**src/rtl/card_blitter.sv**
```systemverilog
// card_blitter
//   Copies one card image (CARD_W x CARD_H pixels held in a 512 x 3-bit sprite memory with a
//   registered read) into the 256x240 frame buffer at a latched (X,Y) position, row-major.
//   Pixels that land off-screen are clipped (read still issued, write suppressed), so a blit
//   always takes the same number of cycles.
//
//   Optional feature macro: TRANSPARENT_EN
//     defined   - pixels with colour 0 are not written (background shows through).
//     undefined - colour 0 is written like any other colour.
//
// Ports
//   i_clock      system clock, posedge
//   i_reset      asynchronous active-high reset, returns to idle
//   i_start      blit request, sampled only while idle
//   i_card_x/y   card top-left screen position, latched on an accepted start
//   o_busy       high from the first read cycle until the done cycle inclusive
//   o_done       one-cycle completion pulse
//   o_card_re    card memory read strobe
//   o_card_addr  card memory read address (row*CARD_W + col)
//   i_card_data  card memory read data, one cycle after o_card_addr
//   o_fb_we      frame buffer write enable
//   o_fb_addr    frame buffer write address (y*SCREEN_W + x)
//   o_fb_data    frame buffer write data
module card_blitter #(
  parameter int unsigned CardW   = 16,
  parameter int unsigned CardH   = 32,
  parameter int unsigned ScreenW = 256,
  parameter int unsigned ScreenH = 240,
  parameter int unsigned ColorW  = 3
) (
  input  logic              i_clock,
  input  logic              i_reset,
  input  logic              i_start,
  input  logic [7:0]        i_card_x,
  input  logic [7:0]        i_card_y,
  output logic              o_busy,
  output logic              o_done,
  output logic              o_card_re,
  output logic [8:0]        o_card_addr,
  input  logic [ColorW-1:0] i_card_data,
  output logic              o_fb_we,
  output logic [15:0]       o_fb_addr,
  output logic [ColorW-1:0] o_fb_data
);

  localparam int unsigned AddrW = $clog2(CardW * CardH);
  localparam int unsigned ColW  = $clog2(CardW);
  localparam int unsigned RowW  = AddrW - ColW;

  typedef enum logic [1:0] {StIdle, StRead, StDrain, StDone} state_e;

  state_e             r_state, w_state_next;
  logic [7:0]         r_x, r_y;
  logic [AddrW-1:0]   r_cnt;      // address being issued this cycle
  logic [AddrW-1:0]   r_pix;      // address issued last cycle, aligned with i_card_data
  logic               r_wr_vld;   // write stage holds a pixel this cycle

  logic [ColW-1:0]    w_col;
  logic [RowW-1:0]    w_row;
  logic [8:0]         w_x_sum, w_y_sum;
  logic               w_clip;
  logic               w_skip;
  logic [15:0]        w_fb_addr;

  // State register
  always_ff @(posedge i_clock or posedge i_reset) begin
    if (i_reset) r_state <= StIdle;
    else         r_state <= w_state_next;
  end

  // Next-state logic
  always_comb begin
    w_state_next = r_state;
    unique case (r_state)
      StIdle:  if (i_start) w_state_next = StRead;
      StRead:  if (r_cnt == AddrW'(CardW * CardH - 1)) w_state_next = StDrain;
      StDrain: w_state_next = StDone;
      StDone:  w_state_next = StIdle;
      default: w_state_next = StIdle;
    endcase
  end

  // Position latch, read counter and write-stage pipeline register
  always_ff @(posedge i_clock or posedge i_reset) begin
    if (i_reset) begin
      r_x      <= '0;
      r_y      <= '0;
      r_cnt    <= '0;
      r_pix    <= '0;
      r_wr_vld <= 1'b0;
    end else begin
      r_wr_vld <= (r_state == StRead);
      r_pix    <= r_cnt;
      if (r_state == StIdle && i_start) begin
        r_x   <= i_card_x;
        r_y   <= i_card_y;
        r_cnt <= '0;
      end else if (r_state == StRead) begin
        r_cnt <= r_cnt + 1'b1;
      end
    end
  end

  // Screen coordinates are formed at 9 bits so an overhang clips instead of wrapping.
  assign w_col     = r_pix[ColW-1:0];
  assign w_row     = r_pix[AddrW-1:ColW];
  assign w_x_sum   = {1'b0, r_x} + 9'(w_col);
  assign w_y_sum   = {1'b0, r_y} + 9'(w_row);
  assign w_clip    = (w_x_sum >= 9'(ScreenW)) || (w_y_sum >= 9'(ScreenH));
  assign w_fb_addr = 16'(w_y_sum) * 16'(ScreenW) + 16'(w_x_sum);

`ifdef TRANSPARENT_EN
  assign w_skip = (i_card_data == '0);
`else
  assign w_skip = 1'b0;
`endif

  // Outputs
  always_comb begin
    o_busy      = (r_state != StIdle);
    o_done      = (r_state == StDone);
    o_card_re   = (r_state == StRead);
    o_card_addr = (r_state == StRead) ? 9'(r_cnt) : 9'd0;
    o_fb_we     = r_wr_vld && !w_clip && !w_skip;
    o_fb_addr   = r_wr_vld ? w_fb_addr : 16'd0;
    o_fb_data   = r_wr_vld ? i_card_data : '0;
  end

endmodule

```
**config.mk**
```make
export PLATFORM = ihp-sg13g2
export DESIGN_NAME = card_blitter
export DESIGN_NICKNAME = d
export VERILOG_FILES = /design/src/rtl/card_blitter.sv
export SDC_FILE = /design/constraint.sdc
export NUM_CORES = 1
export LEC_CHECK = 0
export BUFFER_PORTS_ARGS = -buffer_cell sg13g2_buf_2
export CAP_MARGIN = 20
export CORE_UTILIZATION = 49
export CTS_BUF_LIST = sg13g2_buf_8 sg13g2_buf_16
export DETAILED_ROUTE_END_ITERATION = 12
export MAX_ROUTING_LAYER = Metal4
export PLACE_DENSITY = 0.77
export RECOVER_POWER = 50
export SYNTH_ARGS = -nofsm -noshare
export SYNTH_HDL_FRONTEND = slang
export SYNTH_SLANG_ARGS = --single-unit
```
**constraint.sdc**
```tcl
create_clock -name i_clock -period 1.2 [get_ports i_clock]
set_input_delay 0.06 -clock i_clock [delete_from_list [all_inputs] [get_ports i_clock]]
set_output_delay 0.06 -clock i_clock [all_outputs]
set_load 0.01 [all_outputs]
```
==> flow_summary_export.csv, run 1 <==
group,metric,value,unit
floorplan,die_h,124.4,µm
floorplan,die_x,124.4,µm
detailed_routing,ant_nets,0,
sta,worst_slack,-0.3323,ns
finish,final_layout_size_suffix_gt1_frac,0.2630,
flow_run,max-cap-violations,0,
sta,rsz0062_at_grt,"yes",
sta,max_freq,652.6,MHz
synth,yosysWarningCount,1,
status,status,"complete, but fails checks",
cts,clk_pin_slew,0.03,ns
synth,synth_mux_area_frac,0.07928,
detailed_routing,num_vias,2058,
setup_path,required,1.14,ns
setup_path,endpoint_kind,"output pin",
sta,fin_worst_skew,0.001697,ns
place,placement.io_buffers,53,
finish,fill_cells,387,
detailed_routing,drc,0,
synth,syn_avg_cell_area,16.31,µm²
floorplan,dieArea,15470,µm²
finish,area_growth,32.08,%
setup_path,crit_type,"reg -> out",
synth,synth_comb_area_leader,"simple AND/OR/NAND/NOR gates",
setup_path,cp_cell_sequence,"xor2_1, mux2_1, mux2_1, nor4_2, nand3b_1, buf_1, nand2b_1, nand3_1, buf_2",
floorplan,n_tap_cell,0,
synth,synth.ff_latch_count,37,
cts,cts_made_buffers,9,
synth,synth_compound_area_frac,0.06021,
cts,cts_root_buf,"buf_8",
setup_path,critPathBufInv,2,
detailed_routing,vias_per_cell,5.638,
sta,tns,-2.661,ns
sta,final.period_utilization,1.277,
cts,numClockSinks,37,
place,hpwlAfterDp,6249,µm
finish,fin_cells,365,
grt,antenna_found_initial,0,
grt,grt_max_degree,9,
setup_path,start_kind,"flip-flop",
sta,drv_fanout,0,
detailed_routing,drt_first_pass_iters,4,
grt,grt_pass1_vias,2050,
cts,insertion_delay,0.17,ns
setup_path,cpLargestDelayFamily,"simple AND/OR/NAND/NOR gates",
worst_hold_path,hold_class,"in -> reg",
synth,yosysSeqAreaShare,0.4632,
pwr,power_density,1228,nW/µm²
place,dpl_worst_slack,-0.1708,ns
sta,final_hold_viol_count,0,
synth,syn_inst,240,
grt,gr-total-overflow,0,
setup_path,critPathSlowestCell,"nor4_2",
setup_path,worst_path_most_repeated_cell,"mux2_1",
synth,yosys.area_share.simple,0.2712,
sta,slew_headroom,0.9093,
floorplan,num_rows,23,
sta,post-route-min-period,1.532,ns
place,gp_congestion,0.6037,
sta,final_max_slew_viol_count,0,
setup_path,cpPeakStageDelay,0.20,ns
cts,tritoncts,"done",
finish,final_util,0.6696,
cts,clock_path_buffers,2,
place,dp_cells,348,
grt,grt_pass1_wl,12410,µm
detailed_routing,first_iter_violations,144,
synth,synth.cell_area,3914,µm²
synth,synth_xor_area_frac,0.1001,
grt,grtUsageTotal,0.09907,
pwr,cellLeakagePower,191.6,nW
detailed_routing,routed_wl,7878,µm
setup_path,cp_max_fo,4,
finish,fin_nets,386,
finish,n_antenna_cell,0,
detailed_routing,wl_per_cell,21.58,µm
setup_path,worstPathArrival,1.47,ns
floorplan,pin_count,54,
floorplan,coreArea,7720,µm²
status,failed_checks,"negative setup slack",
synth,syn_nets,262,
sta,worst_slew_pin_slew,0.2273,ns
floorplan,start_util,0.5069,
cts,htree_levels,3,
synth,ys_types,26,
pwr,ir_worst_vdd,15340,µV
sta,setup_viol,13,
[final timing paths]
check,startpoint,endpoint,slack [ns],depth (start not counted)
max,r_pix[7],o_fb_addr[15],-0.33,9
min,i_card_x[5],r_x[5],0.07,3
max reg2reg,r_state[1],r_cnt[6],0.11,7
min reg2reg,r_cnt[7],r_pix[7],0.24,0
max in group asynchronous,i_reset,r_x[4],0.70,3
min in group asynchronous,i_reset,r_wr_vld,0.20,2
[tightest hold or removal path: stages]
cell and delay, ns:
buf_2 0.06, nand2_1 0.04, o21ai_1 0.04
[cells in the mapped netlist]
| master | instances | area share |
|---|---|---|
| a21o_1 | 2 | 0.0065 |
| a21oi_1 | 5 | 0.012 |
| a22oi_1 | 6 | 0.017 |
| and2_1 | 18 | 0.042 |
| and3_1 | 4 | 0.013 |
| and4_1 | 2 | 0.0074 |
| buf_1 | 6 | 0.011 |
| buf_2 | 1 | 0.0023 |
| dfrbpq_1 | 37 | 0.46 |
| inv_1 | 9 | 0.013 |
| mux2_1 | 16 | 0.074 |
| mux2_2 | 1 | 0.0051 |
| nand2_1 | 22 | 0.041 |
| nand2b_1 | 4 | 0.0093 |
| nand3_1 | 10 | 0.023 |
| nand3b_1 | 1 | 0.0032 |
| nand4_1 | 7 | 0.019 |
| nor2_1 | 31 | 0.057 |
| nor2b_1 | 3 | 0.0070 |
| nor3_1 | 8 | 0.019 |
| nor4_2 | 2 | 0.011 |
| o21ai_1 | 11 | 0.025 |
| or2_1 | 5 | 0.012 |
| or3_2 | 2 | 0.0074 |
| xnor2_1 | 14 | 0.052 |
| xor2_1 | 13 | 0.048 |
[sequential cells by signal, indices dropped and copies added, names as in the netlist]
signal / flops
r_pix: 9
r_y: 8
r_wr_vld: 1
r_x: 8
r_cnt: 9
r_state: 2
[cells by family (layout without fill, tap and decap cells)]
group	count (synthesis)	after routing
flip-flops	37	37
buffers and inverters	16	141
XOR/XNOR	27	27
AND/OR/NAND/NOR	119	119
AO/OA/AOI/OAI	24	24
multiplexers	17	17
[per-stage QoR]
step	total power, mW	instance area (µm²)	hold WS, ns
6_report	6.347	5169	0.06813
5_1_grt	6.758	5169	0.07196
4_1_cts	6.331	5080	0.05987
3_5_place_dp	5.388	4821	0.2362
3_3_place_gp	5.326	4821	0.2292
2_1_floorplan	4.241	3915	0.1556
[layout by cell type (no fill, tap or decap), drive strengths merged, types with 8 or more instances in the layout]
cell type,n
o21ai,11
buf,129
inv,12
xor2,13
and2,18
nand2,22
nor3,8
nand3,10
xnor2,14
mux2,17
dfrbpq,37
nor2,31
[report_power, final]
part           internal (mW)  switching [mW]
Combinational           1.46            1.25
Sequential              2.41           0.346
Clock                  0.557           0.324
Total                   4.42            1.92
[timing repair]
action,in CTS,in global routing
setup endpoints to repair,12,21
setup buffers,2,4
gates resized for setup,10,15
pin swaps,7,13
hold buffers,0,0
[area by class of cell]
class,instances,area [µm²],share of cell area
multi-input cells,187,2041,0.3949
flip-flops and latches,37,1831,0.3542
repair buffers,120,1020,0.1973
clock buffers,9,212.3,0.04107
inverters,9,48.99,0.009477
clock inverters,3,16.33,0.003159
[layer usage]
metal / vias to the layer above / global-route usage / routed length (µm)
Metal5: - / - / 0
Metal2: 900 / 0.1960 / 4467
Metal1: 1093 / - / -
Metal4: 0 / 0.003049 / 371
Metal3: 65 / 0.09835 / 3040
Note: power is estimated with default switching activity, not from simulation.
==> run 2: changes to the inputs <==
--- a/config.mk
+++ b/config.mk
@@ -7,11 +7,13 @@
 export LEC_CHECK = 0
 export BUFFER_PORTS_ARGS = -buffer_cell sg13g2_buf_2
 export CAP_MARGIN = 20
-export CORE_UTILIZATION = 49
+export CELL_PAD_IN_SITES_DETAIL_PLACEMENT = 1
+export CELL_PAD_IN_SITES_GLOBAL_PLACEMENT = 1
+export CORE_UTILIZATION = 39
 export CTS_BUF_LIST = sg13g2_buf_8 sg13g2_buf_16
 export DETAILED_ROUTE_END_ITERATION = 12
 export MAX_ROUTING_LAYER = Metal4
-export PLACE_DENSITY = 0.77
+export PLACE_DENSITY_LB_ADDON = 0.1
 export RECOVER_POWER = 50
 export SYNTH_ARGS = -nofsm -noshare
 export SYNTH_HDL_FRONTEND = slang
==> flow_summary_export.csv, run 2 (synthesized netlist as in run 1, its figures left out) <==
group,metric,value,unit
setup_path,endpoint_kind,"output pin",
cts,cts_root_buf,"buf_8",
detailed_routing,routed_wl,8928,µm
detailed_routing,wl_per_cell,23.62,µm
sta,max_freq,633.2,MHz
sta,slew_headroom,0.8983,
place,gp_congestion,0.6064,
grt,grt_pass1_vias,2159,
sta,drv_fanout,0,
cts,clk_pin_slew,0.03,ns
place,hpwlAfterDp,6949,µm
setup_path,path_depth,9,
finish,fin_nets,399,
cts,insertion_delay,0.17,ns
finish,area_growth,37.14,%
setup_path,cp_max_fo,3,
cts,cts-hold-fix-buffers,0,
grt,antenna_found_initial,0,
detailed_routing,routed.top_layer,"Metal4",
cts,clock_path_buffers,2,
setup_path,start_kind,"flip-flop",
setup_path,worst_path_most_repeated_cell,"mux2_1",
pwr,power_density,1227,nW/µm²
sta,tns,-2.781,ns
detailed_routing,drt_first_pass_iters,6,
floorplan,dieArea,18270,µm²
detailed_routing,drc,0,
place,placement.io_buffers,53,
worst_hold_path,hold_class,"in -> reg",
grt,gr-total-overflow,0,
cts,numClockSinks,37,
finish,final_layout_size_suffix_gt1_frac,0.2884,
finish,most-common-layout-cells,"buf_2, buf_1, nor2_1, dfrbpq_1, nand2_1",
pwr,cellLeakagePower,270.3,nW
setup_path,critPathBufInv,2,
finish,final_common_cell,"buf_2",
detailed_routing,num_vias,2046,
finish,final_cell_area,5367,µm²
setup_path,reg2reg_depth,7,
detailed_routing,first_iter_violations,115,
worst_hold_path,whs_path_depth,3,
floorplan,coreArea,9812,µm²
sta,rsz0062_at_grt,"yes",
setup_path,crit_type,"reg -> out",
grt,grt_max_degree,9,
sta,final.period_utilization,1.316,
cts,htree_levels,3,
floorplan,die_h,135.2,µm
setup_path,cpPeakStageDelay,0.19,ns
setup_path,worstPathArrival,1.52,ns
flow_run,max-cap-violations,0,
place,place_area,4832,µm²
sta,fin_worst_skew,0.002121,ns
floorplan,n_tap_cell,0,
detailed_routing,vias_per_cell,5.413,
setup_path,required,1.14,ns
pwr,total_power,6.585,mW
detailed_routing,ant_nets,0,
detailed_routing,metal2_length,5513,µm
sta,final_hold_viol_count,0,
setup_path,critPathSlowestCell,"dfrbpq_2",
sta,final_max_slew_viol_count,0,
sta,post-route-min-period,1.579,ns
sta,setup_viol,12,
status,status,"complete, but fails checks",
floorplan,pin_count,54,
grt,grtUsageTotal,0.09682,
grt,grt_pass1_wl,14110,µm
place,dpl_worst_slack,-0.2284,ns
finish,reg_top3,"r_cnt x9, r_pix x9",
setup_path,cp_cell_sequence,"xor2_1, mux2_1, mux2_1, nor4_2, buf_2, nor3_2, nor3_2, mux2_1, buf_2",
cts,tritoncts,"done",
pwr,ir_worst_vdd,8535,µV
floorplan,die_x,135.2,µm
floorplan,num_rows,26,
detailed_routing,dr_wl_metal3,3321,µm
setup_path,cpLargestDelayFamily,"multiplexers",
status,failed_checks,"negative setup slack",
finish,n_antenna_cell,0,
sta,worst_slew_pin_slew,0.2549,ns
cts,cts_made_buffers,9,
sta,worst_slack,-0.3793,ns
finish,final_util,0.5470,
floorplan,start_util,0.3989,
detailed_routing,routed-wl-metal4,93,µm
==> run 2: repair_timing <==
action | CTS | global route
resized for setup | 22 | 19
pin swaps | 17 | 10
cloned | 0 | 0
setup buffers | 16 | 5
setup endpoints to repair | 13 | 22
==> run 2: worst paths after layout <==
check	startpoint	to	slack, ns
setup / recovery	r_pix[7]	o_fb_addr[13]	-0.38
min in group asynchronous	i_reset	r_x[1]	0.22
max in group asynchronous	i_reset	r_y[4]	0.65
hold reg to reg	r_cnt[6]	r_pix[6]	0.25
hold / removal	i_card_y[5]	r_y[5]	0.05
setup reg to reg	r_state[1]	r_cnt[6]	0.10
==> run 2: worst register-to-register path: stages, from the launching register on <==
cell and delay, ns:
dfrbpq_1 0.21, nand2b_1 0.11, inv_1 0.05, and2_1 0.12, and4_1 0.22, nand3_1 0.12
xor2_1 0.12, nor2_1 0.05
==> run 2: per-layer routing <==
layer,vias to the layer above,track usage
Metal5,-,-
Metal4,0,0
Metal3,14,0.09026
Metal2,914,0.2022
Metal1,1118,-
==> run 2: per-stage QoR <==
| stage | hold WS, ns | cells |
|---|---|---|
| floorplan | 0.1556 | 240 |
| global placement | 0.2229 | 349 |
| detailed placement | 0.2257 | 349 |
| CTS | 0.04407 | 375 |
| global route | 0.03904 | 378 |
| finish | 0.05098 | 378 |
==> run 2: final cells by class <==
class | count | area (µm²)
clock buffer | 9 | 212.3
clock inverter | 3 | 16.33
fill | 695 | 4445
inverter | 9 | 48.99
multi-input combinational | 187 | 2063
sequential | 37 | 1831
timing repair buffer | 133 | 1196
==> run 2: power by group <==
group | internal [mW] | switching (mW)
clock | 0.557 | 0.330
combinational | 1.57 | 1.36
sequential | 2.41 | 0.353
total | 4.54 | 2.04
==> run 3: changes to the inputs <==
--- a/config.mk
+++ b/config.mk
@@ -15,6 +15,8 @@
 export MAX_ROUTING_LAYER = Metal4
 export PLACE_DENSITY_LB_ADDON = 0.1
 export RECOVER_POWER = 50
+export SKIP_CTS_REPAIR_TIMING = 1
+export SLEW_MARGIN = 20
 export SYNTH_ARGS = -nofsm -noshare
 export SYNTH_HDL_FRONTEND = slang
 export SYNTH_SLANG_ARGS = --single-unit
==> flow_summary_export.csv, run 3 (synthesized netlist as in run 1, its figures left out) <==
group,metric,value,unit
floorplan,coreArea,9812,µm²
worst_hold_path,hold_class,"in -> reg",
sta,hold_ws,0.05115,ns
finish,final_layout_size_suffix_gt1_frac,0.2776,
sta,worst_slew_pin_slew,0.2544,ns
grt,grt_pass1_wl,13640,µm
setup_path,cp_max_fo,3,
floorplan,start_util,0.3989,
detailed_routing,routed-wl-metal4,128,µm
grt,grtUsageTotal,0.09315,
status,status,"complete, but fails checks",
cts,cts_root_buf,"buf_8",
floorplan,die_x,135.2,µm
detailed_routing,drt_first_pass_iters,4,
detailed_routing,routed_wl,8754,µm
detailed_routing,metal2_length,5325,µm
sta,post-route-min-period,1.588,ns
sta,worst_slack,-0.3877,ns
floorplan,die_h,135.2,µm
sta,final.period_utilization,1.323,
sta,final_hold_viol_count,0,
grt,gr-total-overflow,0,
setup_path,endpoint_kind,"output pin",
setup_path,start_kind,"flip-flop",
setup_path,r2r-start,"r_state[1]",
floorplan,dieArea,18270,µm²
pwr,cellLeakagePower,277.5,nW
pwr,power_density,1228,nW/µm²
setup_path,reg2reg_depth,7,
setup_path,required,1.14,ns
sta,slew_headroom,0.8986,
finish,fin_cells,371,
cts,cts_made_buffers,9,
finish,reg_top3,"r_cnt x9, r_pix x9",
cts,htree_levels,3,
detailed_routing,vias_per_cell,5.536,
detailed_routing,ant_nets,0,
worst_hold_path,min_to,"r_y[5]",
sta,setup_viol,13,
cts,tritoncts,"done",
detailed_routing,drc,0,
detailed_routing,wl_per_cell,23.60,µm
sta,max_freq,629.8,MHz
finish,most-common-layout-cells,"buf_2, buf_1, dfrbpq_1",
finish,fin_nets,392,
place,placement.io_buffers,53,
grt,grt_pass1_vias,2130,
setup_path,rr_endpoint,"r_cnt[6]",
flow_run,max-cap-violations,0,
floorplan,pin_count,54,
finish,final_util,0.5337,
grt,antenna_found_initial,0,
sta,final_max_slew_viol_count,0,
place,gp_congestion,0.6064,
finish,n_antenna_cell,0,
sta,rsz0062_at_grt,"yes",
status,failed_checks,"negative setup slack",
detailed_routing,num_vias,2054,
place,dp_cells,349,
pwr,ir_worst_vdd,8446,µV
detailed_routing,dr_wl_metal3,3299,µm
finish,final_common_cell,"buf_2",
floorplan,num_rows,26,
cts,numClockSinks,37,
cts,clk_pin_slew,0.03,ns
setup_path,r2r_setup_slack,0.10,ns
sta,fin_worst_skew,0.002321,ns
floorplan,n_tap_cell,0,
setup_path,crit_type,"reg -> out",
sta,drv_fanout,0,
grt,grt_max_degree,9,
finish,area_growth,33.80,%
setup_path,worstPathArrival,1.53,ns
worst_hold_path,whs_path_depth,3,
worst_hold_path,worstHoldStart,"i_card_y[5]",
detailed_routing,first_iter_violations,75,
cts,insertion_delay,0.17,ns
place,hpwlAfterDp,6949,µm
cts,clock_path_buffers,2,
-- run 3: cell types whose count changed in the layout (fill, tap and decap cells not counted), sizes merged --
cell | before | now
buf | 142 | 135
-- run 3: per-stage QoR --
step | setup WS [ns] | TNS, ns | instance area [µm²] | total power, mW
floorplan | -0.1052 | -0.2661 | 3915 | 4.241
global placement | -0.1597 | -0.6973 | 4832 | 5.380
detailed placement | -0.2284 | -1.205 | 4832 | 5.464
CTS | -0.4205 | -3.565 | 5060 | 6.373
global route | -0.4892 | -4.718 | 5236 | 6.909
finish | -0.3877 | -3.240 | 5236 | 6.428
-- run 3: worst max-delay path by stage --
stage / start / to / slack [ns] / cells after the start
CTS: r_pix[1] / o_fb_addr[14] / -0.42 / 8
finish: r_pix[7] / o_fb_addr[14] / -0.39 / 9
detailed placement: r_pix[1] / o_fb_addr[14] / -0.23 / 8
global route: r_pix[7] / o_fb_addr[14] / -0.49 / 9
global placement: r_pix[1] / o_fb_addr[14] / -0.16 / 8
floorplan: r_pix[7] / o_fb_addr[14] / -0.11 / 7
-- run 3: metal layers --
layer   up-vias  share of wire  global-route usage
Metal1     1102              -                   -
Metal4        0          0.015                   0
Metal5        -              0                   -
Metal3       27           0.38             0.08967
Metal2      925           0.61              0.1908
-- run 3: area by class of cell --
type | instances | area [µm²]
clock inverter | 3 | 16.33
fill | 702 | 4576
timing repair buffer | 126 | 1072
inverter | 9 | 48.99
sequential | 37 | 1829
multi-input combinational | 187 | 2058
clock buffer | 9 | 212.3
-- run 3: worst max-delay path: stages, from the launching register on --
cell      delay (ns)
dfrbpq_2        0.19
xor2_1          0.14
mux2_1          0.19
mux2_1          0.13
nor4_2          0.14
buf_1           0.11
nand3b_1        0.13
nand2_1         0.08
mux2_1          0.16
buf_2           0.08
-- run 3: report_power, final --
group / switching, mW / internal, mW
logic: 1.30 / 1.48
registers: 0.348 / 2.41
clock network: 0.329 / 0.557
total: 1.98 / 4.45
